--- config.mk ---
export PLATFORM = ihp-sg13g2
export DESIGN_NAME = useq_ctl
export DESIGN_NICKNAME = d
export VERILOG_FILES = /design/src/rtl/useq_ctl.sv
export SDC_FILE = /design/constraint.sdc
export NUM_CORES = 1
export LEC_CHECK = 0
export BUFFER_PORTS_ARGS = -buffer_cell sg13g2_buf_2
export CELL_PAD_IN_SITES_DETAIL_PLACEMENT = 1
export CELL_PAD_IN_SITES_GLOBAL_PLACEMENT = 2
export CORE_ASPECT_RATIO = 0.9
export CORE_MARGIN = 25
export CORE_UTILIZATION = 39
export DETAILED_ROUTE_END_ITERATION = 10
export PLACE_DENSITY_LB_ADDON = 0.1
export SETUP_SLACK_MARGIN = 0.05
export SYNTH_ARGS = -nofsm -noshare
export SYNTH_HDL_FRONTEND = slang
export SYNTH_SLANG_ARGS = --single-unit
--- constraint.sdc ---
create_clock -name clk -period 1.7 [get_ports clk]
set_input_delay 0.34 -clock clk [delete_from_list [all_inputs] [get_ports clk]]
set_output_delay 0.34 -clock clk [all_outputs]
set_load 0.02 [all_outputs]
--- src/rtl/useq_ctl.sv ---
// Microprogram sequencer: holds upc/ctrl, drives a 1-clock-latency microcode ROM,
// and computes the next microaddress (NEXT/COND/MAP/CALL/RET) with an internal return stack.
module useq_ctl #(
    parameter int AW    = 5,
    parameter int CW    = 19,
    parameter int NCOND = 4,
    parameter int MAPW  = 3,
    parameter int SD    = 4,
    localparam int CSW  = (NCOND > 1) ? $clog2(NCOND) : 1,
    localparam int MW   = CW + 3 + CSW + AW,
    localparam int SPW  = $clog2(SD + 1)
) (
    input  logic             clk,
    input  logic             nclr,
    input  logic             step,
    input  logic [MW-1:0]    rom_q,
    input  logic [NCOND-1:0] cond,
    input  logic [MAPW-1:0]  map_in,
    output logic [AW-1:0]    upc,
    output logic [CW-1:0]    ctrl,
    output logic             ready,
    output logic [SPW-1:0]   sp,
    output logic             err
);

    localparam int IW = (SD > 1) ? $clog2(SD) : 1;
    localparam int CP = 2 ** CSW;

    localparam logic [2:0] OP_COND = 3'd1;
    localparam logic [2:0] OP_MAP  = 3'd2;
    localparam logic [2:0] OP_CALL = 3'd3;
    localparam logic [2:0] OP_RET  = 3'd4;

    typedef enum logic {S_WAIT, S_RDY} state_t;

    typedef struct packed {
        logic [CW-1:0]  ctrl;
        logic [2:0]     op;
        logic [CSW-1:0] csel;
        logic [AW-1:0]  nxt;
    } uword_t;

    uword_t         uw;
    state_t         state, state_nx;
    logic           pending, pending_nx, exec;
    logic [AW-1:0]  upc_nx;
    logic [CW-1:0]  ctrl_nx;
    logic [SPW-1:0] sp_nx;
    logic           err_nx, push;
    logic [CP-1:0]  cond_ext;
    logic           cond_hit, stk_full, stk_empty;
    logic [IW-1:0]  wr_idx, rd_idx;
    logic [AW-1:0]  stk [2**IW];

    assign uw = uword_t'(rom_q);

    // Zero-padding to a power of two makes out-of-range csel read as false.
    assign cond_ext  = CP'(cond);
    assign cond_hit  = cond_ext[uw.csel];
    assign stk_full  = (sp == SPW'(SD));
    assign stk_empty = (sp == '0);
    assign wr_idx    = sp[IW-1:0];
    assign rd_idx    = IW'(sp - SPW'(1));

    always_ff @(posedge clk or negedge nclr) begin
        if (!nclr) begin
            state   <= S_WAIT;
            pending <= 1'b0;
        end else begin
            state   <= state_nx;
            pending <= pending_nx;
        end
    end

    // WAIT covers the ROM fetch; a step arriving then is parked in pending.
    always_comb begin
        state_nx   = state;
        pending_nx = pending;
        exec       = 1'b0;
        ready      = 1'b0;
        case (state)
            S_WAIT: begin
                state_nx = S_RDY;
                if (step) pending_nx = 1'b1;
            end
            S_RDY: begin
                ready = 1'b1;
                if (step || pending) begin
                    exec       = 1'b1;
                    pending_nx = 1'b0;
                    state_nx   = S_WAIT;
                end
            end
        endcase
    end

    always_comb begin
        upc_nx  = upc;
        ctrl_nx = ctrl;
        sp_nx   = sp;
        err_nx  = err;
        push    = 1'b0;
        if (exec) begin
            ctrl_nx = uw.ctrl;
            upc_nx  = uw.nxt;
            case (uw.op)
                OP_COND: if (cond_hit) upc_nx = uw.nxt | AW'(1);
                OP_MAP:  upc_nx = uw.nxt | AW'(map_in);
                OP_CALL: begin
                    if (stk_full) begin
                        err_nx = 1'b1;
                    end else begin
                        push  = 1'b1;
                        sp_nx = sp + SPW'(1);
                    end
                end
                OP_RET: begin
                    if (stk_empty) begin
                        upc_nx = '0;
                        err_nx = 1'b1;
                    end else begin
                        upc_nx = stk[rd_idx];
                        sp_nx  = sp - SPW'(1);
                    end
                end
                default: ;
            endcase
        end
    end

    always_ff @(posedge clk or negedge nclr) begin
        if (!nclr) begin
            upc  <= '0;
            ctrl <= '0;
            sp   <= '0;
            err  <= 1'b0;
        end else begin
            upc  <= upc_nx;
            ctrl <= ctrl_nx;
            sp   <= sp_nx;
            err  <= err_nx;
        end
    end

    // Return addresses are pure data; occupancy lives in sp, so no reset needed.
    always_ff @(posedge clk) begin
        if (push) stk[wr_idx] <= upc + AW'(1);
    end

endmodule

==> results of run 1 <==
## critical path: stages (launching register included)
cell      delay, ns
dfrbpq_1       0.19
o21ai_1        0.36
buf_1          0.27
buf_2          0.21
mux2_1         0.19
## report_power, final
group	switching [mW]	total, mW	internal, mW
sequential	0.167	2.31	2.14
combinational	0.502	1.01	0.508
clock	0.260	0.466	0.206
total	0.929	3.78	2.85
## kinds of logic (layout without fill, tap and decap cells)
family	Yosys count	count (layout)	share of synthesized area
buffers and inverters	15	109	0.0291
and+or+nand+nor	47	47	0.108
DFF	50	50	0.586
other	1	20	0.00174
muxes	33	33	0.172
AOI/OAI and AO/OA	35	35	0.0894
xor gates and xnor gates	4	4	0.0139
## placed cells by master (no fill, tap or decap), types with 2 or more instances in the layout
cell type  instances
nand3b_1           3
a21oi_1           13
nor2_1            19
dfrbpq_1          50
mux4_1             6
nand3_1            2
or2_1              3
inv_1             12
nor3_1             3
mux2_1            27
buf_4              9
a21o_1             5
tiehi             20
buf_2             68
buf_1             19
nand2b_1           3
nand2_1            6
xor2_1             3
nor4_2             4
a22oi_1            6
a221oi_1           5
o21ai_1            6
## sequential cells by signal, indices dropped and copies added, names as in the netlist
signal,count
ctrl,19
err,1
pending,1
sp,3
state,1
stk,20
upc,5
## metrics by stage
stage / std cells / hold slack (ns) / area (um^2)
2_1_floorplan: 204 / 0.281 / 4320
3_3_place_gp: 283 / 0.251 / 4990
3_5_place_dp: 283 / 0.255 / 4990
4_1_cts: 298 / 0.266 / 5150
5_1_grt: 298 / 0.268 / 5150
6_report: 298 / 0.268 / 5150
## final cells by class
cell class / instances / area, um^2 / area share
Sequential cell: 50 / 2450 / 0.475
Clock buffer: 9 / 131 / 0.0254
Tie cell: 20 / 145 / 0.0282
Inverter: 7 / 39.9 / 0.00775
Timing Repair Buffer: 87 / 755 / 0.146
Multi-Input combinational cell: 119 / 1600 / 0.311
Clock inverter: 6 / 32.7 / 0.00634
## routing by layer
| metal | wire, um | global-route usage | up-vias |
|---|---|---|---|
| Metal1 | - | - | 921 |
| Metal3 | 4150 | 0.0886 | 4 |
| Metal5 | 0 | 0 | - |
| Metal4 | 11 | 0 | 0 |
| Metal2 | 4780 | 0.125 | 813 |
## worst paths after layout
kind,cells past startpoint,slack [ns],to,startpoint
worst max-delay path,4,0.38,ctrl[15],pending
worst min-delay path,1,0.27,pending,state
worst max register to register,4,0.38,ctrl[15],pending
worst min register to register,1,0.27,pending,state
max in group asynchronous,2,1.04,upc[0],nclr
min in group asynchronous,1,0.34,ctrl[10],nclr
==> qor.txt, run 1 <==
Row count: 25
Setup violations, final: 0
RSZ-0062 raised after global routing: false
Vias post-DR: 1738
DR DRC count: 0
Crit Path Category: reg -> reg
# port buffers: 67
H-Tree Depth: 3
CTS max path bufs: 2
Worst setup SP type: flop
Clock Pin Slew Worst Setup and Hold Paths: 0.05 ns
Worst-skew pair later-pin latency: 0.23 ns
Outcome: finished clean
Achievable frequency: 755 MHz
Leak: 319 nW
Mean post-synth cell area: 22.6 um^2
Most frequent cell after synthesis: dfrbpq_1
Tap cells: 0
Synthesized area: 4180 um^2
Post_cts resized: 0
Final Max Tran Viols: 0
Die Area: 23600 um^2
Worst vdd ir: 0.00842 V
Die Ht: 148 um
Fraction of layout cells with a size suffix above 1: 0.275
Most used DFF post-synth: dfrbpq_1
Post-DRT Antenna Nets: 0
Post-synth top area cell: dfrbpq_1
CTS Buf Count: 9
Antenna violations before repair: 0
Tot GR Track Use: 0.0523
DR WL/cell: 30.0 um
Final period util: 0.779
Gpl congestion: 0.563
DR vias/cell: 5.83
Ranking of synthesized cells by area: dfrbpq_1, mux2_1, mux4_1
Flops & latches, synth: 50
Synth top area share: 0.586
Sequential-to-total area share from yosys stat: 0.586
Layout Utilization: 0.503
Total power: 3.78 mW
Die Span X: 159 um
TritonRoute pass-1 iters: 4
Worst Hold Class: reg -> reg
CORE AREA: 10300 um^2
Setup TNS after final layout: 0 ns
GRT Residual Overflow: 0
Max FO, Critical Path: 8
Clk sink count: 50
CTS tree: built
Count of final hold-check violations: 0
First-pass GRT wire length: 13.7 mm
Cts hold-fix bufs: 0
Least-Margin Pin Slew: 0.429 ns
Drt initial violations: 87
Nets: 333
Area grow syn2layout: 23.3%
Largest net degree at the start of global routing: 9
Starting Density: 0.408
Max-fanout violation count: 0
Critical Path RT: 1.82 ns
YS warnings: 1
Final setup margin: 0.376 ns
Clock root cell: buf_4
Post-CTS setup buffers: 0
Top cells by count, synth: dfrbpq_1, mux2_1, nor2_1, a21oi_1
Fillcell total: 674
Ant. Diodes: 0
Vias in the first global route: 1982
Post-place setup slack: 0.140 ns
Max Cap Viol: 0
Worst clock skew: 0.00349 ns
Power Density: 734 nW/um^2
Post-synth cell types: 28
Worst EP arrival: 1.44 ns
WL final: 8.94 mm
Relative slew slack: 0.829
Cells after Synth: 185
Ports: 68
DP Wirelength: 7.13 mm
Clock period minus final worst setup slack: 1.32 ns
Worst setup EP type: flop
Note: power is estimated with default switching activity, not from simulation.
==> run 2: changes to the inputs <==
- CORE_UTILIZATION: 39 -> 36
- clock period: 1.7 -> 1.3 ns (I/O delays scaled with it)
==> qor.txt, run 2 (synthesized netlist as in run 1, its figures left out) <==
TritonRoute pass-1 iters: 4
Outcome: finished clean
Top cell by count, worst path: buf_1
Vias post-DR: 1747
Commonest cells after routing, fill and taps aside: buf_2, dfrbpq_1, mux2_1, tiehi, nor2_1
CTS max path bufs: 2
Crit path buf inv count: 2
Setup TNS after final layout: 0 ns
Top reg by flops: stk
Post_cts resized: 0
Final Max Tran Viols: 0
Die Area: 24900 um^2
WL final: 9.16 mm
Slowest CP cell: buf_1
Critical path depth: 4
Relative slew slack: 0.892
Most common cell after layout, fill and taps aside: buf_2
Power Density: 953 nW/um^2
Worst vdd ir: 0.00565 V
Crit Path Category: reg -> reg
Achievable frequency: 893 MHz
Worst EP arrival: 1.24 ns
Final period util: 0.862
Cts hold-fix bufs: 0
Hold path endpoint: pending
Vias in the first global route: 2014
Worst clock skew: 0.00681 ns
Worst setup SP type: flop
Clock Pin Slew Worst Setup and Hold Paths: 0.05 ns
Max Cap Viol: 0
Post-CTS setup buffers: 0
Clk sink count: 50
Fraction of layout cells with a size suffix above 1: 0.291
CP cell instances: o21ai_1 > buf_1 > buf_1 > mux2_1
Top delay family on crit path: buffers and inverters
Drt initial violations: 98
Least-Margin Pin Slew: 0.271 ns
Leak: 374 nW
Ant. Diodes: 0
Worst-skew pair later-pin latency: 0.24 ns
GRT Residual Overflow: 0
Worst hold path depth: 3
Tap cells: 0
CORE AREA: 11100 um^2
Post-place setup slack: 0.0444 ns
Max FO, Critical Path: 8
Setup violations, final: 0
Antenna violations before repair: 0
Worst reg2reg path depth: 4
Total power: 4.99 mW
DP Wirelength: 7.33 mm
# port buffers: 67
Top Registers: stk: 20 flops, ctrl: 19 flops, upc: 5 flops
Critical Path RT: 1.42 ns
Worst Hold Class: in -> reg
Die Ht: 152 um
Critical R2R Launch: pending
Ports: 68
Register-to-register setup slack: 0.18 ns
Clock root cell: buf_4
Tot GR Track Use: 0.0511
DR vias/cell: 5.78
Worst setup EP type: flop
H-Tree Depth: 3
Gpl congestion: 0.544
CTS tree: built
Row count: 26
RSZ-0062 raised after global routing: false
DR DRC count: 0
Area grow syn2layout: 25.2%
First-pass GRT wire length: 14.0 mm
Final setup margin: 0.180 ns
Hold Path Origin: step
Post-DRT Antenna Nets: 0
Count of final hold-check violations: 0
Nets: 337
Largest net degree at the start of global routing: 9
Reg2reg end: ctrl[18]
CTS Buf Count: 9
DR WL/cell: 30.3 um
Starting Density: 0.377
Clock period minus final worst setup slack: 1.12 ns
Max FFs per register: 20
Max-fanout violation count: 0
CP max stage delay: 0.24 ns
Die Span X: 164 um
run 2: cell count changes in the layout (fill, tap and decap cells not counted), sizes merged:
cell  delta
buf      +4
run 2: worst max-delay path by stage:
stage | from | to | slack, ns
after floorplan | sp[0] | stk[1][1] | 0.21
after detailed placement | step | ctrl[17] | 0.04
after CTS | sp[0] | stk[1][2] | 0.16
after global placement | step | ctrl[5] | 0.09
after global routing | sp[0] | stk[1][3] | 0.07
final | pending | ctrl[18] | 0.18
run 2: layer usage:
layer   wire length [um]  GRT usage  part of all wire
Metal5                 0          0                 0
Metal3              4470     0.0872              0.49
Metal4                65          0            0.0071
Metal2              4620      0.120              0.50
run 2: cell type report:
| type | count | area [um^2] |
|---|---|---|
| clock inverters | 6 | 32.7 |
| flip-flops and latches | 50 | 2450 |
| repair buffers | 91 | 835 |
| tie cells | 20 | 145 |
| multi-input cells | 119 | 1600 |
| inverters | 7 | 39.9 |
| clock buffers | 9 | 131 |
| fillers | 725 | 5850 |
run 2: where the power goes:
part | switching, mW | internal (mW) | total (mW)
clock | 0.342 | 0.269 | 0.611
combinational | 0.657 | 0.680 | 1.34
sequential | 0.242 | 2.80 | 3.04
total | 1.24 | 3.75 | 4.99
run 2: worst reg2reg max path, stage by stage (launching register included):
cell and delay, ns:
dfrbpq_1 0.18, o21ai_1 0.17, buf_1 0.20, buf_1 0.24, mux2_1 0.21
run 2: metrics by stage:
step	util	hold slack, ns	std cells	cell area [um^2]
after global placement	0.457	0.272	287	5070
after floorplan	-	0.281	204	4320
final	0.472	0.214	302	5230
after detailed placement	0.457	0.275	287	5070
after CTS	0.472	0.200	302	5230
after global routing	0.472	0.188	302	5230
